### src/rtl/wb_gpio_irq.sv
// wb_gpio_irq: Wishbone-classic GPIO peripheral with per-bit direction,
// synchronised input sampling and edge-detect interrupt.
//
// Ports:
//   wb_clk_i, wb_rst_n_i   clock, asynchronous active-low reset
//   wb_adr_i[4:2]          register select (0 IN, 1 OUT, 2 DIR, 3 RISE_EN,
//                          4 FALL_EN, 5 STATUS (W1C), 6/7 unmapped)
//   wb_dat_i, wb_sel_i     write data and byte enables
//   wb_we_i, wb_cyc_i, wb_stb_i  bus control
//   wb_dat_o, wb_ack_o     registered read data, one-cycle acknowledge
//   gpio_i                 asynchronous pad inputs
//   gpio_o, gpio_oe_o      pad output data and output enables
//   irq_o                  high while any STATUS bit is set
module wb_gpio_irq #(
  parameter int unsigned WIDTH       = 8,
  parameter int unsigned SYNC_STAGES = 2
) (
  input  logic             wb_clk_i,
  input  logic             wb_rst_n_i,
  input  logic [4:0]       wb_adr_i,
  input  logic [31:0]      wb_dat_i,
  input  logic [3:0]       wb_sel_i,
  input  logic             wb_we_i,
  input  logic             wb_cyc_i,
  input  logic             wb_stb_i,
  output logic [31:0]      wb_dat_o,
  output logic             wb_ack_o,
  input  logic [WIDTH-1:0] gpio_i,
  output logic [WIDTH-1:0] gpio_o,
  output logic [WIDTH-1:0] gpio_oe_o,
  output logic             irq_o
);

  logic [WIDTH-1:0] r_out;
  logic [WIDTH-1:0] r_dir;
  logic [WIDTH-1:0] r_rise_en;
  logic [WIDTH-1:0] r_fall_en;
  logic [WIDTH-1:0] r_status;
  logic [WIDTH-1:0] r_prev;
  logic [WIDTH-1:0] r_sync [SYNC_STAGES];
  logic             r_ack;
  logic [31:0]      r_dat;

  logic             w_req;
  logic             w_wr;
  logic             w_rd;
  logic [2:0]       w_sel;
  logic [31:0]      w_bmask;
  logic [WIDTH-1:0] w_wmask;
  logic [WIDTH-1:0] w_wdata;
  logic [WIDTH-1:0] w_in;
  logic [WIDTH-1:0] w_rise;
  logic [WIDTH-1:0] w_fall;
  logic [WIDTH-1:0] w_clr;
  logic [31:0]      w_rdata;
  logic             w_unused;

  // Gating the request with the ack gives one access per ack, so a held
  // strobe is acknowledged every second cycle.
  assign w_req   = wb_cyc_i & wb_stb_i & ~r_ack;
  assign w_wr    = w_req & wb_we_i;
  assign w_rd    = w_req & ~wb_we_i;
  assign w_sel   = wb_adr_i[4:2];
  assign w_bmask = {{8{wb_sel_i[3]}}, {8{wb_sel_i[2]}},
                    {8{wb_sel_i[1]}}, {8{wb_sel_i[0]}}};
  assign w_wmask = w_bmask[WIDTH-1:0];
  assign w_wdata = wb_dat_i[WIDTH-1:0];

  // Byte-address LSBs and data bits above WIDTH carry no information.
  assign w_unused = ^{wb_adr_i[1:0], wb_dat_i, w_bmask};

  assign w_in   = r_sync[SYNC_STAGES-1];
  assign w_rise = w_in & ~r_prev & r_rise_en;
  assign w_fall = ~w_in & r_prev & r_fall_en;
  assign w_clr  = (w_wr && (w_sel == 3'd5)) ? (w_wdata & w_wmask) : '0;

  always_comb begin
    w_rdata = '0;
    case (w_sel)
      3'd0:    w_rdata[WIDTH-1:0] = w_in;
      3'd1:    w_rdata[WIDTH-1:0] = r_out;
      3'd2:    w_rdata[WIDTH-1:0] = r_dir;
      3'd3:    w_rdata[WIDTH-1:0] = r_rise_en;
      3'd4:    w_rdata[WIDTH-1:0] = r_fall_en;
      3'd5:    w_rdata[WIDTH-1:0] = r_status;
      default: w_rdata = '0;
    endcase
  end

  always_ff @(posedge wb_clk_i or negedge wb_rst_n_i) begin
    if (!wb_rst_n_i) begin
      r_ack <= 1'b0;
      r_dat <= '0;
    end else begin
      r_ack <= w_req;
      if (w_rd) r_dat <= w_rdata;
    end
  end

  always_ff @(posedge wb_clk_i or negedge wb_rst_n_i) begin
    if (!wb_rst_n_i) begin
      r_out     <= '0;
      r_dir     <= '0;
      r_rise_en <= '0;
      r_fall_en <= '0;
    end else if (w_wr) begin
      case (w_sel)
        3'd1:    r_out     <= (r_out & ~w_wmask) | (w_wdata & w_wmask);
        3'd2:    r_dir     <= (r_dir & ~w_wmask) | (w_wdata & w_wmask);
        3'd3:    r_rise_en <= (r_rise_en & ~w_wmask) | (w_wdata & w_wmask);
        3'd4:    r_fall_en <= (r_fall_en & ~w_wmask) | (w_wdata & w_wmask);
        default: ;
      endcase
    end
  end

  always_ff @(posedge wb_clk_i or negedge wb_rst_n_i) begin
    if (!wb_rst_n_i) begin
      for (int unsigned i = 0; i < SYNC_STAGES; i++) r_sync[i] <= '0;
      r_prev   <= '0;
      r_status <= '0;
    end else begin
      r_sync[0] <= gpio_i;
      for (int unsigned i = 1; i < SYNC_STAGES; i++) r_sync[i] <= r_sync[i-1];
      r_prev   <= w_in;
      // New edges are OR-ed in after the clear so a simultaneous set wins.
      r_status <= (r_status & ~w_clr) | w_rise | w_fall;
    end
  end

  assign wb_dat_o  = r_dat;
  assign wb_ack_o  = r_ack;
  assign gpio_o    = r_out;
  assign gpio_oe_o = r_dir;
  assign irq_o     = |r_status;

endmodule

### config.mk
export PLATFORM = ihp-sg13g2
export DESIGN_NAME = wb_gpio_irq
export DESIGN_NICKNAME = d
export VERILOG_FILES = /design/src/rtl/wb_gpio_irq.sv
export SDC_FILE = /design/constraint.sdc
export NUM_CORES = 1
export LEC_CHECK = 0
export ABC_AREA = 1
export ABC_CLOCK_PERIOD_IN_PS = 1300
export BUFFER_PORTS_ARGS = -buffer_cell sg13g2_buf_2
export CORE_MARGIN = 20
export CORE_UTILIZATION = 57
export DETAILED_ROUTE_END_ITERATION = 16
export PLACE_DENSITY = 0.84
export SYNTH_ARGS = -nofsm -noshare
export SYNTH_HDL_FRONTEND = slang
export SYNTH_SLANG_ARGS = --single-unit
export TNS_END_PERCENT = 10
### constraint.sdc
create_clock -name wb_clk_i -period 1.3 [get_ports wb_clk_i]
set_input_delay 0.195 -clock wb_clk_i [delete_from_list [all_inputs] [get_ports wb_clk_i]]
set_output_delay 0.195 -clock wb_clk_i [all_outputs]
set_load 0.05 [all_outputs]
## Word-level counts from Yosys, hierarchy flattened

Cells that the tools add are included.

| storage, ports and cells | value |
|---|---|
| word-level logic and storage cells | 50 |
| bits of input ports | 54 |
| register bits | 73 |
| output and inout port bits | 50 |

| operators by class | value |
|---|---|
| mux-type cells | 2 |
| equal/unequal tests | 5 |
| bitwise operators | 26 |
| reductions and logical operators | 7 |

Operators by type and width:

| kind | number |
|---|---|
| $and 8x8->8 | 10 |
| $or 8x8->8 | 6 |
| $pmux 8 s6 | 1 |
| $not 8->8 | 4 |
| $mux 8 | 1 |
| $reduce_and 2->1 | 4 |
| $reduce_or 8->1 | 1 |
| $eq 3x2->1 const B | 2 |
| $eq 3x3->1 const B | 2 |
| $and 1x1->1 | 4 |
| $eq 3x1->1 const B | 1 |
| $logic_not 3->1 | 1 |
| $not 1->1 | 2 |
| $logic_and 1x1->1 | 1 |

## Logic depth before layout (Yosys ltp)

Gate-level depths: netlist (run 1).

| logic depth | value |
|---|---|
| word-level depth | 9 |
| depth in mapped cells | 7 |
| depth with buffers taken out | 7 |

## Worst setup path before layout (run 1)

No wires, ideal clock.

| path | value |
|---|---|
| kind | register to register |
| start | reg r_ack (netlist: wb_ack_o) |
| end | reg r_out[0] (netlist: gpio_o[0]) |
| path buffers | 1 |
| stages on the path, launching flop included | 7 |
| data arrival time | 0.942 ns |
| setup time | 0.120 ns |
| required time | 1.180 ns |
| setup slack | 0.238 ns |
| period minus slack after synthesis | 1.062 ns |
| cell sequence | dfrbpq_1 -> nand3b_1 -> nor3_2 -> buf_8 -> nand2_2 -> nand2_1 -> nand2_1 |

| on the way | value |
|---|---|
| word-level cells in the longest chain between the ends | 4 |

RTL lines:

| element | RTL line | source |
|---|---|---|
| start: declaration | 41 | `logic r_ack;` |
| start signal: assignment | 95 | `r_ack <= w_req;` |
| $not 1->1 | 60 | `assign w_req = wb_cyc_i & wb_stb_i & ~r_ack;` |
| $and 1x1->1 | 60 |  |
| $and 1x1->1 | 61 | `assign w_wr = w_req & wb_we_i;` |
| $reduce_and 2->1 (no line) | - |  |
| end signal: assignment | 108 | `3'd1: r_out <= (r_out & ~w_wmask) \| (w_wdata & w_wmask);` |
| end: declaration | 34 | `logic [WIDTH-1:0] r_out;` |

No other way between the ends.
A chain may end at the register's enable or synchronous reset.

## Final worst setup path (run 1)

| path | value |
|---|---|
| start | reg r_ack (netlist: wb_ack_o) |
| end | reg r_dir[5] (netlist: gpio_oe_o[5]) |

| on the way | value |
|---|---|
| word-level cells in the longest chain between the ends | 4 |

RTL lines:

| element | RTL line | source |
|---|---|---|
| $not 1->1 | 60 |  |
| $and 1x1->1 | 60 |  |
| $and 1x1->1 | 61 |  |
| $reduce_and 2->1 (no line) | - |  |
| end signal: assignment | 109 | `3'd2: r_dir <= (r_dir & ~w_wmask) \| (w_wdata & w_wmask);` |
| end: declaration | 35 | `logic [WIDTH-1:0] r_dir;` |

No other way between the ends.

==> results of run 1 <==
## stage by stage
| stage | setup TNS, ps | instances | util |
|---|---|---|---|
| 2_1_floorplan | 0 | 419 | - |
| 3_3_place_gp | 0 | 478 | 0.673 |
| 3_5_place_dp | 0 | 478 | 0.673 |
| 4_1_cts | 0 | 510 | 0.728 |
| 5_1_grt | -9.72 | 510 | 0.729 |
| 6_report | 0 | 510 | 0.729 |
## logic make-up after synthesis
logic type             share of synthesized area
AND/OR/NAND/NOR                            0.337
other                                    0.00117
AO/OA/AOI/OAI                             0.0350
buffers and inverters                     0.0517
flip-flops                                 0.575
## synthesized netlist by cell type
library cell,n,area [µm²]
buf_2,1,9.07
nor4_1,2,21.8
buf_4,2,29.0
nor2_1,18,131
tielo,1,7.26
inv_4,1,10.9
nor3_2,4,65.3
nor2b_1,16,145
nand2_2,5,54.4
nand2_1,147,1070
nand2b_1,16,145
nor2b_2,2,25.4
nand3_1,42,381
buf_8,1,23.6
nor2_2,4,43.5
inv_1,7,38.1
nand3b_1,1,12.7
buf_1,29,210
dfrbpq_1,73,3580
a21oi_1,24,218
## placed cells by master (no fill, tap or decap), types with 8 or more instances in the layout
master / Yosys / routed
nand3_1: 42 / 42
buf_1: 29 / 34
buf_2: 1 / 57
dfrbpq_1: 73 / 73
tielo: 1 / 24
inv_1: 7 / 14
buf_8: 1 / 16
nor2_1: 18 / 18
dlygate4sd3_1: 0 / 8
a21oi_1: 24 / 24
nand2b_1: 16 / 16
nand2_1: 147 / 147
nor2b_1: 16 / 16
## layout make-up
| cell class | instances | area, µm² |
|---|---|---|
| tie | 24 | 174 |
| clock buffer | 17 | 392 |
| sequential | 73 | 3580 |
| inverter | 8 | 49.0 |
| timing repair buffer | 100 | 909 |
| clock inverter | 7 | 38.1 |
| multi-input combinational | 281 | 2320 |
| fill | 477 | 2780 |
## worst reg2reg max path: stages (launching register included)
cell and delay, ps:
dfrbpq_1 200, nand3b_1 170, nor3_2 300, nand2_2 180
buf_1 140, nand2_1 40, nand2_1 50
## how the worst max path moves through the flow
stage / start / endpoint / slack [ps] / cells after the start
2_1_floorplan: wb_ack_o$_DFF_PN0_ / gpio_o[0]$_DFFE_PN0P_ / 240 / 6
3_3_place_gp: wb_stb_i / gpio_oe_o[7]$_DFFE_PN0P_ / 120 / 7
3_5_place_dp: wb_stb_i / gpio_oe_o[5]$_DFFE_PN0P_ / 70 / 7
4_1_cts: r_status[6]$_DFF_PN0_ / irq_o / 40 / 3
5_1_grt: wb_ack_o$_DFF_PN0_ / gpio_oe_o[6]$_DFFE_PN0P_ / -10 / 6
6_report: wb_ack_o$_DFF_PN0_ / gpio_oe_o[5]$_DFFE_PN0P_ / 90 / 6
## per-layer routing
| layer | up-vias | part of all wire | track usage |
|---|---|---|---|
| Metal1 | 1506 | - | - |
| Metal2 | 1268 | 0.55 | 0.234 |
| Metal3 | 81 | 0.40 | 0.123 |
| Metal4 | 0 | 0.044 | 0.00636 |
| Metal5 | - | 0 | 0 |
## power groups by stage
stage | Combinational (W) | Sequential (W) | Clock, W
3_5_place_dp | 0.000624 | 0.00335 | 0
5_1_grt | 0.000689 | 0.00334 | 0.00164
3_3_place_gp | 0.000612 | 0.00334 | 0
4_1_cts | 0.000642 | 0.00332 | 0.00156
2_1_floorplan | 0.000250 | 0.00350 | 0
6_report | 0.000641 | 0.00332 | 0.00154
## timing repair
item	CTS	global route
hold endpoints to repair	8	0
resized for setup	0	1
setup endpoints to repair	0	2
hold buffers	8	0
==> out/results.ini, run 1 <==
[power]
seq_power_share = 0.604
leakage_nw = 217
power_switching_w = 0.00113
intPower_w = 0.00437
irDropWorstVdd_v = 0.00655
p_clk_frac = 0.280
p_per_area_nw_per_um2 = 738
switching_share = 0.206
p_comb_frac = 0.116
power_w = 0.00550

[floorplanning]
pin_count = 104
initial_core_util = 0.607
die_h_um = 144
dieWidth_um = 144
core-area_um2 = 10200
dieArea_um2 = 20900
fp-row-count = 26
num_tap_cells = 0

[clocking]
clk_latency_ps = 340
clk_pin_slew_ps = 30
cts_buffers = 17
htreeDepth = 4
cts_tree = built
root_buffer = buf_4
clockBufferDepth = 2
clock_sinks = 73
postCtsSetupBuffers = 0

[placed_design]
placed_cell_area_um2 = 6890
place_ws_ps = 72.4
portBuffers = 50
gp_congestion = 0.519
post-dp-hpwl_mm = 9.89

[timing]
slew_viol_final = 0
timing.final.crit_share = 0.927
max_slew.worst_pin.slew_ps = 323
hold_viol = 0
rsz0062_at_grt = yes
finalSetupViolCount = 0
finalCriticalPeriod_ps = 1210
fin_skew_ps = 2.18
hold_ws_ps = 45.5
fin_ws_ps = 94.6
fanout_violations = 1
fmax_mhz = 830
max_slew_margin = 0.871

[yosys]
syn_area_um2 = 6210
syn_avg_cell_area_um2 = 15.7
synth.distinct_cells = 20
postSynthRegisterBits = 73
ys_warn_count = 1
yosysSeqAreaShare = 0.575
syn_inst = 396

[critical_path]
timing.rr.end = gpio_oe_o[5]$_DFFE_PN0P_
cp_common_cell = nand2_1
critPathSlowestCell = nor3_2
cp-end-kind = flop
crit_arrival_ps = 1430
startpoint_type = flop
cp_top_family = simple AND/OR/NAND/NOR gates
crit_chain = nand3b_1 > nor3_2 > nand2_2 > buf_1 > nand2_1 > nand2_1
slowest_delay_ps = 300
rrSetupSlack_ps = 90
critPathBufInv = 1
rr_worst_depth = 6
cp_max_fo = 8
r2r_start = wb_ack_o$_DFF_PN0_
cp_data_required_time_ps = 1520
crit_type = reg -> reg

[global_route]
overflow = 0
track_usage = 0.0872
antenna_found_initial = 0
grt_max_degree = 17
grt_pass1_wl_mm = 20.1
grt_pass1_vias = 2929

[final_layout]
area_growth_pct = 20.0
final_nets = 559
final_cell_area_um2 = 7460
drive_above_1_share = 0.180
antennaDiodeCount = 0

[hold_path]
hold_start = wb_dat_i[3]
worstHoldEndpoint = r_rise_en[3]$_DFFE_PN0P_
hold_path_depth = 3
hold_path.class = in -> reg

[routing]
dr_wl_metal4_um = 575
drt_iter0_drc = 171
wl_mm = 13.0
via_per_inst = 5.60
final_antenna_net_count = 0
wl_metal2_mm = 7.18
drc = 0
firstDrtPassIters = 4
metal3_length_mm = 5.22
avgRoutedWirePerCell_um = 25.4
num_vias = 2855

[flow_run]
maxCapViolCount = 0

[outcome]
violations = max-fanout violations
status = finished with violations

(Power assumes the default switching activity.)
==> run 2, diff against run 1 <==
--- a/config.mk
+++ b/config.mk
@@ -8,8 +8,10 @@
 export ABC_AREA = 1
 export ABC_CLOCK_PERIOD_IN_PS = 1300
 export BUFFER_PORTS_ARGS = -buffer_cell sg13g2_buf_2
+export CELL_PAD_IN_SITES_DETAIL_PLACEMENT = 0
+export CELL_PAD_IN_SITES_GLOBAL_PLACEMENT = 2
 export CORE_MARGIN = 20
-export CORE_UTILIZATION = 57
+export CORE_UTILIZATION = 36
 export DETAILED_ROUTE_END_ITERATION = 16
 export PLACE_DENSITY = 0.84
 export SYNTH_ARGS = -nofsm -noshare
==> run 2 against run 1 <==
  * The flow still finishes with violations (max-fanout violations)
  * Fmax rose by 3.7%
  * Routed wire length grew 6.9%
  * Utilization is 28 points lower
  * Non-clock buffer count up 6
  * Cell area rose by 1.2%
  * Die area rose by 41%
  * Worst hold slack improved by 7.7 ps
  * Register-to-register slack gained 60 ps
  * Critical path depth fell by 3
  * Critical path type is now reg -> out
==> out/results.ini, run 2 (same netlist as run 1, synthesis figures left out) <==
[outcome]
status = finished with violations
violations = max-fanout violations

[global_route]
grt_max_degree = 17
antenna_found_initial = 0
grt_pass1_wl_mm = 20.7
overflow = 0
track_usage = 0.0669
grt_pass1_vias = 2994

[clocking]
cts_tree = built
clk_latency_ps = 340
clk_pin_slew_ps = 30
clockBufferDepth = 2
clock_sinks = 73
htreeDepth = 4
root_buffer = buf_4
cts_buffers = 17

[placed_design]
gp_congestion = 0.518
post-dp-hpwl_mm = 10.6
portBuffers = 50
dp.cells = 484

[final_layout]
post-route-util = 0.448
finalNonFillerCells = 516
antennaDiodeCount = 0
layout_common_cells = nand2_1 (147), dfrbpq_1 (73), buf_2 (58)
drive_above_1_share = 0.188
final_common_cell = nand2_1
area_growth_pct = 21.5
final_nets = 565

[floorplanning]
die_h_um = 171
dieArea_um2 = 29400
dieWidth_um = 171
num_tap_cells = 0
fp-row-count = 34
core-area_um2 = 16800
initial_core_util = 0.369
pin_count = 104

[routing]
metal3_length_mm = 6.84
dr_wl_metal4_um = 298
drt_iter0_drc = 141
final_antenna_net_count = 0
firstDrtPassIters = 4
wl_metal2_mm = 6.73
via_per_inst = 5.47
num_vias = 2821
avgRoutedWirePerCell_um = 26.9
drc = 0
wl_mm = 13.9

[timing]
hold_ws_ps = 53.2
rsz0062_at_grt = no
max_slew.worst_pin.slew_ps = 273
finalSetupViolCount = 0
timing.final.crit_share = 0.895
fmax_mhz = 860
fanout_violations = 1
max_slew_margin = 0.891
finalCriticalPeriod_ps = 1160
slew_viol_final = 0
setup_tns_ps = 0
fin_skew_ps = 3.97
hold_viol = 0

[critical_path]
cp_max_fo = 3
rrSetupSlack_ps = 150
crit_arrival_ps = 970
crit_type = reg -> out
cp-end-kind = output port
startpoint_type = flop
cp_data_required_time_ps = 1110

[power]
intPower_w = 0.00437
seq_power_share = 0.601
p_per_area_nw_per_um2 = 731
p_comb_frac = 0.118
irDropWorstVdd_v = 0.0151
leakage_nw = 614
switching_share = 0.208
p_clk_frac = 0.282
power_w = 0.00552
power_switching_w = 0.00115

[hold_path]
hold_path.class = in -> reg

[flow_run]
maxCapViolCount = 0

-- run 2: cell count changes in the layout (fill, tap and decap cells not counted) --
| cell | change |
|---|---|
| buf_4 | +2 |
| buf_8 | +2 |
| buf_1 | +1 |
| buf_2 | +1 |
-- run 2: what timing repair did --
item                                    CTS  global route
setup buffers                             0             0
endpoints found under the setup margin    0             1
hold endpoints to repair                  8             0
resized for setup                         0             1
hold buffers                              8             0
-- run 2: path summary, 6_finish.rpt --
kind | from | end | cells past startpoint
setup / recovery | r_status[0]$_DFF_PN0_ | irq_o | 3
hold / removal | wb_dat_i[3] | r_fall_en[3]$_DFFE_PN0P_ | 3
setup reg to reg | wb_ack_o$_DFF_PN0_ | r_status[1]$_DFF_PN0_ | 6
hold reg to reg | r_sync[12]$_DFF_PN0_ | w_in[4]$_DFF_PN0_ | 0
max in group asynchronous | wb_rst_n_i | wb_dat_o[2]$_DFFE_PN0P_ | 3
min in group asynchronous | wb_rst_n_i | r_status[0]$_DFF_PN0_ | 1
-- run 2: final cells by class --
cell class,count,area (µm²)
clock buffers,17,392
clock inverters,7,38.1
fillers,1055,9290
inverters,8,49.0
multi-input cells,281,2320
flip-flops and latches,73,3580
tie cells,24,174
repair buffers,106,1000
-- run 2: worst max-delay path, stage by stage, from the launching register on --
cell	delay (ps)
dfrbpq_1	200
nor4_2	170
nand2_1	110
buf_2	160
-- run 2: metal layers --
| metal | share of wire | global-route usage |
|---|---|---|
| Metal2 | 0.49 | 0.152 |
| Metal3 | 0.49 | 0.119 |
| Metal4 | 0.021 | 0 |
| Metal5 | 0 | 0 |
-- run 2: power by group through the flow --
stage,logic [W],clock network [W],registers (W)
2_1_floorplan,0.000250,0,0.00350
6_report,0.000649,0.00155,0.00332
3_5_place_dp,0.000637,0,0.00335
5_1_grt,0.000705,0.00167,0.00334
3_3_place_gp,0.000632,0,0.00335
4_1_cts,0.000655,0.00159,0.00332
-- run 2: metrics by stage --
step	area (µm²)	setup slack, ps
6_report	7550	137
5_1_grt	7550	13.5
4_1_cts	7540	28.2
3_5_place_dp	6980	108
3_3_place_gp	6980	112
2_1_floorplan	6380	238
==> run 3, diff against run 2 <==
--- a/config.mk
+++ b/config.mk
@@ -13,7 +13,8 @@
 export CORE_MARGIN = 20
 export CORE_UTILIZATION = 36
 export DETAILED_ROUTE_END_ITERATION = 16
-export PLACE_DENSITY = 0.84
+export PLACE_DENSITY_LB_ADDON = 0.1
+export RECOVER_POWER = 100
 export SYNTH_ARGS = -nofsm -noshare
 export SYNTH_HDL_FRONTEND = slang
 export SYNTH_SLANG_ARGS = --single-unit
==> run 3 against run 2 <==
  * The run still ends with max-fanout violations unresolved
  * Cell area fell by 1.4%
  * First-iteration DRC count shrank 22%
  * Sequential power barely moved
  * Largest cell class unchanged
  * Critical path depth unchanged
  * Routed wire length rose by 4.0%
  * Final cell count shrank 0.58%
  * Register-to-register slack better by 20 ps
  * Total power is 0.39% lower
  * Count of clock-buffer cells in the layout did not move
  * Critical path type unchanged
==> out/results.ini, run 3 (same netlist as run 1, synthesis figures left out) <==
[clocking]
clk_latency_ps = 330
cts_buffers = 17
clockBufferDepth = 2
clk_pin_slew_ps = 30
cts_tree = built
root_buffer = buf_4
postCtsSetupBuffers = 0
htreeDepth = 4
clock_sinks = 73

[critical_path]
critPathBufInv = 1
crit_arrival_ps = 940
cp-end-kind = output port
cp_data_required_time_ps = 1110
rr_worst_depth = 6
crit_chain = nor4_1 > nand2_1 > buf_2
cp_top_family = simple AND/OR/NAND/NOR gates
crit_type = reg -> out
rrSetupSlack_ps = 170
timing.rr.end = r_rise_en[4]$_DFFE_PN0P_
startpoint_type = flop
cp_max_fo = 3
critPathSlowestCell = dfrbpq_1
slowest_delay_ps = 210
r2r_start = wb_ack_o$_DFF_PN0_

[power]
p_per_area_nw_per_um2 = 739
irDropWorstVdd_v = 0.0269
leakage_nw = 614

[routing]
num_vias = 2810
via_per_inst = 5.48
metal3_length_mm = 6.64
wl_mm = 14.4
avgRoutedWirePerCell_um = 28.1
drt_iter0_drc = 110
firstDrtPassIters = 5
dr_wl_metal4_um = 195
wl_metal2_mm = 7.59
drc = 0
final_antenna_net_count = 0

[placed_design]
placed_cell_area_um2 = 6940
post-dp-hpwl_mm = 10.9
gp_congestion = 0.500
portBuffers = 50

[global_route]
antenna_found_initial = 0
overflow = 0
grt_pass1_vias = 2905
grt_max_degree = 17
grt_pass1_wl_mm = 21.4
track_usage = 0.0693

[floorplanning]
initial_core_util = 0.369
core-area_um2 = 16800
num_tap_cells = 0
dieArea_um2 = 29400
dieWidth_um = 171
pin_count = 104
fp-row-count = 34
die_h_um = 171

[final_layout]
layout_common_cells = nand2_1 (149), dfrbpq_1 (73), buf_1 (66)
final_cell_area_um2 = 7440
final_common_cell = nand2_1
area_growth_pct = 19.8
final_nets = 562
antennaDiodeCount = 0
drive_above_1_share = 0.117

[timing]
fmax_mhz = 879
finalSetupViolCount = 0
fanout_violations = 1
slew_viol_final = 0
finalCriticalPeriod_ps = 1140
max_slew_margin = 0.886
timing.final.crit_share = 0.875
setup_tns_ps = 0
hold_viol = 0
fin_skew_ps = 2.50
max_slew.worst_pin.slew_ps = 287
rsz0062_at_grt = no

[outcome]
status = finished with violations
violations = max-fanout violations

[hold_path]
hold_path.class = in -> reg
hold_start = wb_dat_i[0]
worstHoldEndpoint = gpio_oe_o[0]$_DFFE_PN0P_
hold_path_depth = 3

[flow_run]
maxCapViolCount = 0

[run 3: layout make-up]
class                           instances  area (µm²)
Clock buffer                           17         392
Inverter                                8        49.0
Sequential cell                        73        3580
Fill cell                            1082        9400
Timing Repair Buffer                  103         907
Clock inverter                          7        38.1
Multi-Input combinational cell        281        2310
Tie cell                               24         174
[run 3: stage by stage]
step	setup slack [ps]	util	hold WS, ps	instances	power, W
6_report	163	0.442	60.9	513	0.00550
5_1_grt	63.9	0.442	22.4	513	0.00571
4_1_cts	57.7	0.445	47.8	513	0.00558
3_5_place_dp	109	0.412	184	481	0.00399
3_3_place_gp	102	0.412	185	481	0.00398
2_1_floorplan	238	-	184	419	0.00375
[run 3: worst max path at each step]
stage | start | to | slack [ps] | depth (start not counted)
floorplan | wb_ack_o$_DFF_PN0_ | gpio_o[0]$_DFFE_PN0P_ | 240 | 6
global placement | wb_adr_i[4] | r_status[0]$_DFF_PN0_ | 100 | 7
detailed placement | wb_adr_i[4] | r_status[1]$_DFF_PN0_ | 110 | 7
CTS | r_status[3]$_DFF_PN0_ | irq_o | 60 | 3
global route | r_status[3]$_DFF_PN0_ | irq_o | 60 | 3
finish | r_status[0]$_DFF_PN0_ | irq_o | 160 | 3
[run 3: per-layer routing]
metal   up-vias  part of all wire  track usage
Metal1     1514                 -            -
Metal2     1262              0.53        0.170
Metal4        0             0.014            0
Metal3       34              0.46        0.113
Metal5        -                 0            0
[run 3: timing repair]
action	CTS	global route
endpoints found under the setup margin	0	1
resized for setup	0	1
hold buffers	8	0
hold endpoints to repair	8	0
[run 3: tightest hold or removal path, cell delays in order]
cell,delay [ps]
buf_2,80
nand2_1,40
nand2_1,40
[run 3: power breakdown]
| part | switching (W) | internal [W] |
|---|---|---|
| Sequential | 0.0000831 | 0.00323 |
| Clock | 0.000623 | 0.000943 |
| Combinational | 0.000449 | 0.000172 |
| Total | 0.00115 | 0.00435 |
